### src/rtl/ar_channel_router.sv
// AR channel router: captures the granted master's read request into a single
// holding register, decodes the target slave and drives it until accepted.
module ar_channel_router #(
  parameter int          MAX_OUTSTANDING = 4,
  parameter logic [15:0] S0_PAGE         = 16'h0000,
  parameter logic [15:0] S1_PAGE         = 16'h0001
) (
  input  logic        ACLK,
  input  logic        ARESET,
  input  logic [1:0]  grant_2M,
  output logic        HandShake,
  input  logic [3:0]  ARID_M0,
  input  logic [3:0]  ARID_M1,
  input  logic [31:0] ARADDR_M0,
  input  logic [31:0] ARADDR_M1,
  input  logic [3:0]  ARLEN_M0,
  input  logic [3:0]  ARLEN_M1,
  input  logic [2:0]  ARSIZE_M0,
  input  logic [2:0]  ARSIZE_M1,
  input  logic [1:0]  ARBURST_M0,
  input  logic [1:0]  ARBURST_M1,
  input  logic        ARVALID_M0,
  input  logic        ARVALID_M1,
  output logic        ARREADY_M0,
  output logic        ARREADY_M1,
  output logic [7:0]  ARID_S,
  output logic [31:0] ARADDR_S,
  output logic [3:0]  ARLEN_S,
  output logic [2:0]  ARSIZE_S,
  output logic [1:0]  ARBURST_S,
  output logic [2:0]  ARVALID_S,
  input  logic [2:0]  ARREADY_S,
  input  logic        RDONE,
  output logic [2:0]  outstanding
);

  typedef enum logic {IDLE, SEND} state_t;

  state_t      state_q;
  logic [2:0]  arvalid_q, outst_q, outst_d;
  logic [7:0]  id_q;
  logic [31:0] addr_q;
  logic [3:0]  len_q;
  logic [2:0]  size_q;
  logic [1:0]  burst_q;

  logic        below_lim, take_m0, take_m1, take, accept;
  logic [7:0]  sel_id;
  logic [31:0] sel_addr;
  logic [3:0]  sel_len;
  logic [2:0]  sel_size, sel_tgt;
  logic [1:0]  sel_burst;

  assign below_lim  = outst_q < 3'(MAX_OUTSTANDING);
  assign take_m0    = (state_q == IDLE) && (grant_2M == 2'b01) && ARVALID_M0 && below_lim;
  assign take_m1    = (state_q == IDLE) && (grant_2M == 2'b10) && ARVALID_M1 && below_lim;
  assign take       = take_m0 | take_m1;
  // Only the currently targeted slave's ready bit can complete the transfer.
  assign accept     = (state_q == SEND) && |(arvalid_q & ARREADY_S);

  assign ARREADY_M0 = take_m0;
  assign ARREADY_M1 = take_m1;
  assign HandShake  = accept;

  assign sel_id    = take_m1 ? {4'b0010, ARID_M1} : {4'b0001, ARID_M0};
  assign sel_addr  = take_m1 ? ARADDR_M1  : ARADDR_M0;
  assign sel_len   = take_m1 ? ARLEN_M1   : ARLEN_M0;
  assign sel_size  = take_m1 ? ARSIZE_M1  : ARSIZE_M0;
  assign sel_burst = take_m1 ? ARBURST_M1 : ARBURST_M0;

  always_comb begin
    sel_tgt = 3'b100;
    if (sel_addr[31:16] == S0_PAGE)      sel_tgt = 3'b001;
    else if (sel_addr[31:16] == S1_PAGE) sel_tgt = 3'b010;
  end

  // Accept and completion in the same cycle cancel; completion at zero is dropped.
  always_comb begin
    outst_d = outst_q;
    case ({accept, RDONE})
      2'b10:   outst_d = outst_q + 3'd1;
      2'b01:   if (outst_q != 3'd0) outst_d = outst_q - 3'd1;
      default: outst_d = outst_q;
    endcase
  end

  always_ff @(posedge ACLK) begin
    if (ARESET) begin
      state_q   <= IDLE;
      arvalid_q <= 3'b000;
      outst_q   <= 3'd0;
      id_q      <= '0;
      addr_q    <= '0;
      len_q     <= '0;
      size_q    <= '0;
      burst_q   <= '0;
    end else begin
      outst_q <= outst_d;
      case (state_q)
        IDLE: if (take) begin
          state_q   <= SEND;
          arvalid_q <= sel_tgt;
          id_q      <= sel_id;
          addr_q    <= sel_addr;
          len_q     <= sel_len;
          size_q    <= sel_size;
          burst_q   <= sel_burst;
        end
        SEND: if (accept) begin
          state_q   <= IDLE;
          arvalid_q <= 3'b000;
        end
        default: state_q <= IDLE;
      endcase
    end
  end

  assign ARVALID_S   = arvalid_q;
  assign ARID_S      = id_q;
  assign ARADDR_S    = addr_q;
  assign ARLEN_S     = len_q;
  assign ARSIZE_S    = size_q;
  assign ARBURST_S   = burst_q;
  assign outstanding = outst_q;

endmodule

### config.mk
export PLATFORM = ihp-sg13g2
export DESIGN_NAME = ar_channel_router
export DESIGN_NICKNAME = d
export VERILOG_FILES = /design/src/rtl/ar_channel_router.sv
export SDC_FILE = /design/constraint.sdc
export NUM_CORES = 1
export LEC_CHECK = 0
export ABC_AREA = 1
export BUFFER_PORTS_ARGS = -buffer_cell sg13g2_buf_4
export CORE_MARGIN = 24
export CORE_UTILIZATION = 28
export DETAILED_ROUTE_END_ITERATION = 10
export PLACE_DENSITY = 0.57
export SLEW_MARGIN = 20
export SYNTH_ARGS = -nofsm -noshare
export SYNTH_HDL_FRONTEND = slang
export SYNTH_SLANG_ARGS = --single-unit
### constraint.sdc
create_clock -name ACLK -period 1.2 [get_ports ACLK]
set_input_delay 0.18 -clock ACLK [delete_from_list [all_inputs] [get_ports ACLK]]
set_output_delay 0.18 -clock ACLK [all_outputs]
set_load 0.01 [all_outputs]
-- After elaboration in Yosys (flattened, before gate mapping)
Index checks and enable logic that the tools add are counted.
- flip-flop bits (word level): 56
- bits of input ports: 100
- output and inout bits: 58
- add/subtract/negate cells: 2
- magnitude comparators: 1
- eq/ne operators: 8
- multiplexer cells: 15
- bitwise logic cells: 3
- reduce and logical (&&, ||, !) cells: 14
- operators by type and width (operator ; count):
    $mux W32 ; 1
    $mux W3 ; 6
    $eq A16 B1 Y1 const B ; 1
    $logic_not A16 Y1 ; 1
    $pmux W3 S2 ; 2
    $logic_and A1 B1 Y1 ; 7
    $mux W6 ; 1
    $reduce_and A2 Y1 ; 3
    $eq A2 B1 Y1 const B ; 2
    $eq A2 B2 Y1 const B ; 2
    $mux W4 ; 1
    $ne A2 B2 Y1 const B ; 2
    $add A3 B1 Y3 const B ; 1
    $and A3 B3 Y3 ; 1
    $lt A3 B3 Y1 const B ; 1
    $reduce_bool A3 Y1 ; 1
    $reduce_or A3 Y1 ; 1
    $sub A3 B1 Y3 const B ; 1
    $mux W1 ; 2
    $mux W2 ; 1
    $ne A2 B1 Y1 const B ; 1
    $pmux W1 S2 ; 1
    $reduce_bool A2 Y1 ; 1
    $not A1 Y1 ; 1
    $or A1 B1 Y1 ; 1

-- Longest topological paths before layout
Gate-level depths: netlist (run 1).
- word-level depth: 10
- gate-level depth with buffers: 12
- gate-level depth less buffers: 11

-- Worst setup path after synthesis (run 1)
Ideal clock, no wire load.
- kind: register to register
- start: reg outst_q[2] (netlist: outstanding[2])
- end: reg arvalid_q[0] (netlist: ARVALID_S[0])
- setup time: 0.126 ns
- arrival time: 0.963 ns
- required time: 1.074 ns
- setup slack: 0.111 ns
- cell stages (with the launch flop): 9
- buffers on the path: 1
- clock period less this slack: 1.089 ns
- cell sequence: dfrbpq_1 nor2_2 buf_2 nand3_1 nand2_1 nand3_1 nor2_2 nand3_1 a21oi_1
- cells in the longest elaborated chain, start to end: 7
- elaborated cells on any way between the ends: 11
- those cells by class: 1 x order compare; 1 x eq/ne; 4 x mux; 1 x bitwise; 4 x reduce/logical
- ends and longest elaborated chain (element ; RTL line ; RTL):
    from (decl) ; 40 ; logic [2:0] arvalid_q, outst_q, outst_d;
    from (signal assigned) ; 98 ; outst_q <= outst_d;
    $lt A3 B3 Y1 (*) ; 54 ; assign below_lim = outst_q < 3'(MAX_OUTSTANDING);
    $logic_and A1 B1 Y1 ; 56 ; assign take_m1 = (state_q == IDLE) && (grant_2M == 2'b10) && ARVALID_M1 && below_lim;
    $mux W32 ; 66 ; assign sel_addr = take_m1 ? ARADDR_M1 : ARADDR_M0;
    $logic_not A16 Y1 ; 73 ; if (sel_addr[31:16] == S0_PAGE) sel_tgt = 3'b001;
    $mux W3 ; 73 ;
    $mux W3 ; 100 ; IDLE: if (take) begin
    $pmux W3 S2 ; 99 ; case (state_q)
    to (signal assigned) ; 102 ; arvalid_q <= sel_tgt;
    to (decl) ; 40 ;
Every way passes the cells marked *; elsewhere a longest branch is shown, timed or not. The select of a mux whose other input is x is not followed.
A chain may end at the register's enable or synchronous reset.

-- Worst setup path in the final report (run 1)
Ends and elaborated chain as after synthesis.

==> results.yml, run 1 <==
route:
  firstDrtPassIters: 4
  drt_iter0_markers: 125
  wl_per_cell_um: 25.00
  vias: 3235
  drcViolationCount: 0
  vias_per_cell: 4.872
  ant_nets: 0
  wirelength_um: 16600
timing:
  fmax_mhz: 836.8
  post-route-period-util: 0.9959
  fin_hold_ws_ns: 0.1682
  drv_fanout: 0
  finalHoldViolations: 0
  worst_slew_pin_slew_ns: 0.1742
  rsz0062_at_grt: "true"
  relSlewSlack: 0.9305
  setup_viol: 0
  setup_slack_ns: 0.004979
  maxSlewViolCount: 0
  period_needed_ns: 1.195
  fin_skew_ns: 0.002733
worst_setup_path:
  r2r_start: "outstanding[2]"
  ff2ff_setup_slack_ns: 0.005
  path_class: "reg -> reg"
  r2r_end: "ARVALID_S[0]"
  cp-end-kind: "register"
  rr_worst_depth: 9
  worst_ep_required_time_ns: 1.24
  start_kind: "register"
  critPathArrivalTime_ns: 1.24
  crit_fanout: 8
clock_tree:
  ctsHtreeMaxLevel: 3
  cts_tree: "built"
  root_buffer: "buf_8"
  ctsHoldBuffers: 0
  cts_inserted_buffers: 9
  clkSlewWorstSetupHoldPaths_ns: 0.03
  clk_latency_ns: 0.17
  cts_buffer_depth: 2
  clock-sinks: 54
grt:
  grtUsageTotal: 0.06321
  metal4_usage: 0.0009943
  grt_pass1_vias: 3483
  grt_pass1_wl_um: 25060
  gr-usage-metal2: 0.1634
  grt-ovfl-total: 0
  grtUsagemetal3: 0.09596
  antenna_found_initial: 0
  top_usage_layer: "Metal2"
  grt_max_degree: 9
place:
  placed_area_um2: 8526
  placement.io_buffers: 155
  gp_congestion: 0.5536
  dp_slack_ns: -0.04487
  dp_cells: 636
  dp_hpwl_um: 14080
power_and_ir_drop:
  p_leak_nw: 671.2
  peakVddDrop_uv: 7218
  powerDensity_nw_per_um2: 575.4
layout:
  multi_input_area_um2: 2575
  stdcell_area_um2: 9259
  area_delta_synth_final_pct: 69.87
  drive_gt1_frac: 0.3705
  antennaDiodeCount: 0
  final_cells: 664
  nFillCells: 1170
  ff_latch_area_um2: 2647
  layout.nets: 764
yosys:
  ys_seq_area_frac: 0.4854
  netlist_area_um2: 5450
  avgSynthCellArea_um2: 14.05
  ys_seq_elements: 54
  ys_warn_count: 1
  synthDistinctLibCells: 22
  synthCells: 388
floorplan:
  ios: 158
  dieArea_um2: 35160
  fp-row-count: 36
  tapCellCount: 0
  die_h_um: 187.5
  core-area_um2: 18940
  die_w_um: 187.5
  start_util: 0.2877
worst_hold_path:
  hold_depth: 2
  holdPathEnd: "ARADDR_S[15]"
  hold_class: "in -> reg"
  hold_path.startpoint: "ARESET"
run:
  drv_cap: 0
status:
  status: "complete, no violations"
[critical path, stage by stage, from the launching register on]
cell,delay (ns)
dfrbpq_2,0.19
nor2_2,0.11
nand2_2,0.09
buf_8,0.10
buf_16,0.08
buf_8,0.07
o21ai_1,0.13
and2_1,0.13
nand3_1,0.08
a21oi_1,0.09
[cell usage in the layout (no fill, tap or decap), types with 17 or more instances in the layout]
cell type	Yosys	final
nand2_1	75	55
buf_4	2	161
o21ai_1	20	20
nand3_1	49	49
a21oi_1	53	51
nand2_2	2	22
inv_1	18	17
dfrbpq_1	54	53
buf_1	17	43
tiehi	1	54
buf_8	0	22
nand2b_1	63	63
[cell families after synthesis]
| kind of cell | share of synthesized area |
|---|---|
| and+or+nand+nor | 0.3276 |
| AOI/OAI and AO/OA | 0.1215 |
| xor gates and xnor gates | 0.002663 |
| buffers and inverters | 0.06025 |
| DFF | 0.4854 |
| other | 0.002663 |
[final cells by class]
| type | count | area share |
|---|---|---|
| clock buffers | 9 | 0.02293 |
| clock inverters | 2 | 0.001176 |
| inverters | 20 | 0.01352 |
| multi-input cells | 286 | 0.2781 |
| flip-flops and latches | 54 | 0.2859 |
| tie cells | 56 | 0.04390 |
| repair buffers | 237 | 0.3545 |
[per-layer routing]
| layer | up-vias | routed length, um |
|---|---|---|
| Metal5 | - | 0 |
| Metal4 | 0 | 331 |
| Metal3 | 52 | 6955 |
| Metal2 | 1386 | 9312 |
| Metal1 | 1797 | - |
[synthesized netlist by cell type]
cell	n	area (um^2)
nor2_1	13	94.35
nor2b_2	1	12.70
nand3b_1	2	25.40
buf_2	7	63.50
nand2_1	75	544.3
inv_1	18	97.98
or2_1	1	9.072
inv_2	2	14.52
buf_1	17	123.4
nand2b_1	63	571.5
a21oi_1	53	480.8
tielo	1	7.258
xnor2_1	1	14.52
o21ai_1	20	181.4
dfrbpq_1	54	2645
nor2b_1	1	9.072
tiehi	1	7.258
and2_1	1	9.072
buf_4	2	29.03
nor2_2	4	43.55
nand2_2	2	21.77
nand3_1	49	444.5
[state kept, by name, summed over array words and instances, names as in the netlist]
register / flops
ARBURST_S: 2
outstanding: 3
ARID_S: 6
ARSIZE_S: 3
ARLEN_S: 4
ARVALID_S: 3
state_q: 1
ARADDR_S: 32
[worst max path at each step]
stage / startpoint / endpoint / slack, ns / cells after the start
final: outstanding[2] / ARVALID_S[0] / 0.005 / 9
after global routing: outstanding[2] / ARVALID_S[1] / -0.09 / 11
after CTS: state_q / ARVALID_S[0] / -0.002 / 11
after detailed placement: grant_2M[0] / ARADDR_S[2] / -0.04 / 11
after global placement: ARVALID_M1 / ARVALID_S[0] / -0.03 / 12
after floorplan: outstanding[2] / ARVALID_S[0] / 0.11 / 8
[power by group]
part	internal, W	switching [W]
logic	0.000855	0.000655
registers	0.00273	0.0000881
clock network	0.000558	0.000438
total	0.00415	0.00118
[through the flow]
step	setup TNS [ns]	total power [W]	utilization
after floorplan	0	0.003385	-
after global placement	-0.2505	0.004130	0.4501
after detailed placement	-0.6792	0.004150	0.4501
after CTS	-0.002241	0.005294	0.4766
after global routing	-1.601	0.005597	0.4888
final	0	0.005328	0.4888
[timing repair]
item,in CTS,in global routing
setup buffers,12,7
pin swaps,17,22
resized for setup,37,32
setup endpoints to repair,19,52
No activity file was read; power rests on OpenSTA's default activity.
==> run 2, diff against run 1 <==
==> constraint.sdc (replaced) <==
create_clock -name ACLK -period 1.4 [get_ports ACLK]
set_input_delay 0.21 -clock ACLK [delete_from_list [all_inputs] [get_ports ACLK]]
set_output_delay 0.21 -clock ACLK [all_outputs]
set_load 0.01 [all_outputs]
==> results.yml, run 2 (synthesis results as in run 1) <==
run:
  drv_cap: 0
floorplan:
  die_h_um: 187.5
  start_util: 0.2877
  die_w_um: 187.5
  ios: 158
  core-area_um2: 18940
  fp-row-count: 36
  dieArea_um2: 35160
  tapCellCount: 0
grt:
  antenna_found_initial: 0
  grt-ovfl-total: 0
  grt_max_degree: 9
  grt_pass1_vias: 3428
  grt_pass1_wl_um: 24560
  grtUsageTotal: 0.06215
timing:
  fin_skew_ns: 0.002372
  worst_slew_pin_slew_ns: 0.2002
  fin_hold_ws_ns: 0.2025
  setup_viol: 0
  maxSlewViolCount: 0
  relSlewSlack: 0.9202
  rsz0062_at_grt: "true"
  fin_tns_setup_ns: 0
  finalHoldViolations: 0
  post-route-period-util: 0.8960
  setup_slack_ns: 0.1456
  drv_fanout: 0
  fmax_mhz: 797.2
  period_needed_ns: 1.254
layout:
  final_util: 0.4547
  area_delta_synth_final_pct: 58.02
  final_cells: 632
  drive_gt1_frac: 0.2991
  largest_register_ffs: 32
  final_cell_mix: "158 x buf_4, 75 x nand2_1, 63 x nand2b_1"
  antennaDiodeCount: 0
  layout.nets: 732
  mostFrequentLayoutCell: "buf_4"
place:
  gp_congestion: 0.5357
  dp_hpwl_um: 13970
  dp_slack_ns: -0.03846
  dp_cells: 618
  placement.io_buffers: 155
worst_hold_path:
  hold_class: "in -> reg"
  hold_path.startpoint: "ARESET"
worst_setup_path:
  cp-end-kind: "register"
  critPathArrivalTime_ns: 1.30
  crit_slowest_cell: "buf_1"
  crit_fanout: 8
  cpMostUsedCell: "nand3_1"
  max_stage_delay_ns: 0.19
  path_class: "in -> reg"
  worst_ep_required_time_ns: 1.45
  critPathLaunch: "grant_2M[0]"
  start_kind: "input port"
  r2r_start: "state_q"
  path_cells: "buf_4, inv_2, nor2b_2, buf_2, buf_1, nand3b_1, nand2_1, nand3_1, nor2_2, nand3_1, a21oi_1"
route:
  vias_per_cell: 4.930
  ant_nets: 0
  drcViolationCount: 0
  drt_iter0_markers: 127
  firstDrtPassIters: 4
  wirelength_um: 16200
  vias: 3116
  wl_per_cell_um: 25.64
clock_tree:
  root_buffer: "buf_8"
  ctsHoldBuffers: 0
  cts_buffer_depth: 2
  cts_inserted_buffers: 9
  clk_latency_ns: 0.17
  clock-sinks: 54
  ctsHtreeMaxLevel: 3
  cts_tree: "built"
  clkSlewWorstSetupHoldPaths_ns: 0.03
power_and_ir_drop:
  p_leak_nw: 700.0
  powerDensity_nw_per_um2: 504.6
  peakVddDrop_uv: 7300
status:
  status: "complete, no violations"
## run 2: metal layers
layer / track usage / wire (um) / vias up
Metal3: 0.09683 / 6877 / 17
Metal5: 0 / 0 / -
Metal1: - / - / 1735
Metal2: 0.1573 / 9181 / 1364
Metal4: 0.001119 / 143 / 0
## run 2: final timing paths
| check | cells past startpoint | slack, ns | end |
|---|---|---|---|
| min reg2reg | 2 | 0.31 | ARADDR_S[7] |
| max reg2reg | 10 | 0.16 | ARVALID_S[0] |
| min | 2 | 0.20 | ARADDR_S[7] |
| max | 11 | 0.15 | ARVALID_S[0] |
## run 2: area by class of cell
| type | instances | area (um^2) |
|---|---|---|
| Fill cell | 1197 | 10330 |
| Timing Repair Buffer | 205 | 2760 |
| Sequential cell | 54 | 2645 |
| Multi-Input combinational cell | 286 | 2462 |
| Tie cell | 56 | 406.4 |
| Clock buffer | 9 | 212.3 |
| Inverter | 20 | 116.1 |
| Clock inverter | 2 | 10.89 |
## run 2: timing repair
| item | in CTS | in global routing |
|---|---|---|
| setup endpoints to repair | 0 | 12 |
| resized for setup | 0 | 4 |
| setup buffers | 0 | 3 |
## run 2: critical path, delay by kind of cell
kind | cells | cell delay [ns]
simple gates | 6 | 0.62
buf+inv | 4 | 0.41
compound gates | 1 | 0.07
## run 2: where the power goes
part           internal (W)  switching (W)  total, W
registers           0.00234      0.0000749   0.00242
logic              0.000571       0.000508   0.00108
clock network      0.000478       0.000373  0.000852
total               0.00339       0.000956   0.00435
## run 2: stage by stage
| step | total power, W | cell area [um^2] |
|---|---|---|
| finish | 0.004346 | 8613 |
| global route | 0.004576 | 8613 |
| CTS | 0.004397 | 8582 |
| detailed placement | 0.003524 | 8359 |
| global placement | 0.003511 | 8359 |
| floorplan | 0.002901 | 5842 |
==> run 3, diff against run 2 <==
--- a/config.mk
+++ b/config.mk
@@ -5,7 +5,6 @@
 export SDC_FILE = /design/constraint.sdc
 export NUM_CORES = 1
 export LEC_CHECK = 0
-export ABC_AREA = 1
 export BUFFER_PORTS_ARGS = -buffer_cell sg13g2_buf_4
 export CORE_MARGIN = 24
 export CORE_UTILIZATION = 28
==> results.yml, run 3 <==
status:
  status: "complete, no violations"
floorplan:
  tapCellCount: 0
  core-area_um2: 18940
  ios: 158
  fp-row-count: 36
  die_h_um: 187.2
  dieArea_um2: 35060
  die_w_um: 187.2
  start_util: 0.2866
clock_tree:
  clkSlewWorstSetupHoldPaths_ns: 0.03
  clk_latency_ns: 0.18
  cts_tree: "built"
  cts_buffer_depth: 2
  ctsHoldBuffers: 0
  root_buffer: "buf_8"
  cts_inserted_buffers: 9
  clock-sinks: 54
  ctsHtreeMaxLevel: 3
place:
  gp_congestion: 0.5796
  dp_hpwl_um: 13660
  dp_slack_ns: 0.03074
  placement.io_buffers: 155
route:
  drcViolationCount: 0
  ant_nets: 0
  wirelength_um: 15820
  vias_per_cell: 5.089
  wl_metal4_um: 13
  wl_metal2_um: 7583
  firstDrtPassIters: 4
  drt_iter0_markers: 115
  vias: 2799
  wl_per_cell_um: 28.77
  wl_metal3_um: 8226
power_and_ir_drop:
  p_sw_w: 0.0006618
  switching_share: 0.1786
  power_w: 0.003706
  peakVddDrop_uv: 6764
  p_clk_frac: 0.235
  comb_power_share: 0.159
  powerDensity_nw_per_um2: 444.6
  p_seq_frac: 0.607
  intPower_w: 0.003044
  p_leak_nw: 720.5
timing:
  worst_slew_pin_slew_ns: 0.2194
  period_needed_ns: 1.272
  finalHoldViolations: 0
  rsz0062_at_grt: "false"
  fin_hold_ws_ns: 0.2177
  fin_skew_ns: 0.002350
  setup_slack_ns: 0.1276
  fin_tns_setup_ns: 0
  drv_fanout: 0
  maxSlewViolCount: 0
  fmax_mhz: 785.9
  relSlewSlack: 0.9125
  post-route-period-util: 0.9088
  setup_viol: 0
yosys:
  synth_top_area_share: 0.4873
  avgSynthCellArea_um2: 17.13
  synthDistinctLibCells: 24
  ys_seq_elements: 54
  synth_flop_cell: "dfrbpq_1"
  ys_seq_area_frac: 0.4873
  synth_commonest_cells: "96 x nor2_1, 54 x dfrbpq_1, 49 x nor3_1"
  ys_warn_count: 1
  synth_area_leaders: "dfrbpq_1 49%, mux2_1 15%, nor2_1 13%"
  yosysTopAreaCell: "dfrbpq_1"
  netlist_area_um2: 5429
  synthCells: 317
  synth_most_common_cell: "nor2_1"
worst_setup_path:
  start_kind: "register"
  path_cells: "or2_1, or2_1, inv_2, buf_4, buf_4"
  crit_slowest_cell: "dfrbpq_1"
  crit_fanout: 8
  cp-end-kind: "primary output"
  critPathArrivalTime_ns: 1.06
  path_class: "reg -> out"
  max_stage_delay_ns: 0.18
  worst_ep_required_time_ns: 1.19
layout:
  drive_gt1_frac: 0.3236
  layout.nets: 650
  final_cell_mix: "156 x buf_4, 95 x nor2_1, 54 x dfrbpq_1, 54 x tiehi, 49 x nor3_1"
  antennaDiodeCount: 0
  mostFrequentLayoutCell: "buf_4"
  nFillCells: 1160
  ff_latch_area_um2: 2645
  area_delta_synth_final_pct: 53.54
  final_util: 0.4400
  multi_input_area_um2: 2422
  largest_register_ffs: 32
grt:
  grt_pass1_vias: 3131
  grt-ovfl-total: 0
  grt_pass1_wl_um: 23340
  gr-usage-metal2: 0.1297
  grt_max_degree: 9
  antenna_found_initial: 0
  top_usage_layer: "Metal2"
  grtUsageTotal: 0.06043
  grtUsagemetal3: 0.1131
  metal4_usage: 0
run:
  drv_cap: 0
worst_hold_path:
  hold_class: "in -> reg"
run 3: logic make-up after synthesis:
| kind of cell | share of synthesized area |
|---|---|
| simple gates | 0.2607 |
| flops | 0.4873 |
| mux | 0.1537 |
| buf+inv | 0.06451 |
| compound gates | 0.03107 |
| other cells | 0.002674 |
run 3: cell type report:
type | instances | area share
clock inverter | 2 | 0.001306
tie | 56 | 0.04876
inverter | 5 | 0.003483
clock buffer | 9 | 0.02547
timing repair buffer | 191 | 0.3130
multi-input combinational | 233 | 0.2906
sequential | 54 | 0.3174
run 3: metal layers:
metal / part of all wire / up-vias
Metal1: - / 1539
Metal2: 0.48 / 1256
Metal3: 0.52 / 4
Metal4: 0.00082 / 0
Metal5: 0 / -
run 3: power groups by stage:
stage / logic, W / clock network [W] / registers (W)
final: 0.000588 / 0.000870 / 0.00225
after CTS: 0.000595 / 0.000896 / 0.00225
after floorplan: 0.000237 / 0 / 0.00228
after detailed placement: 0.000592 / 0 / 0.00227
after global placement: 0.000589 / 0 / 0.00227
after global routing: 0.000648 / 0.000947 / 0.00225
run 3: through the flow:
stage                     std cells  cell area [um^2]
after global routing            550              8335
after detailed placement        539              8107
final                           550              8335
after CTS                       550              8330
after global placement          539              8107
after floorplan                 371              5821
run 3: final timing paths:
path / slack (ns) / depth (start not counted) / end / from
max reg2reg: 0.17 / 7 / ARLEN_S[3] / state_q
max: 0.13 / 5 / ARREADY_M1 / state_q
min: 0.22 / 3 / ARID_S[0] / ARID_M1[0]
min reg2reg: 0.31 / 2 / ARID_S[4] / ARID_S[4]
run 3: worst max-delay path, delay by kind of cell (launching register included):
| kind | cells | cell delay [ns] |
|---|---|---|
| flip-flops | 1 | 0.18 |
| AND/OR/NAND/NOR | 2 | 0.31 |
| buffers and inverters | 3 | 0.39 |
run 3: what timing repair did:
action | CTS | global route
setup endpoints to repair | 0 | 10
setup buffers | 0 | 0
resized for setup | 0 | 2
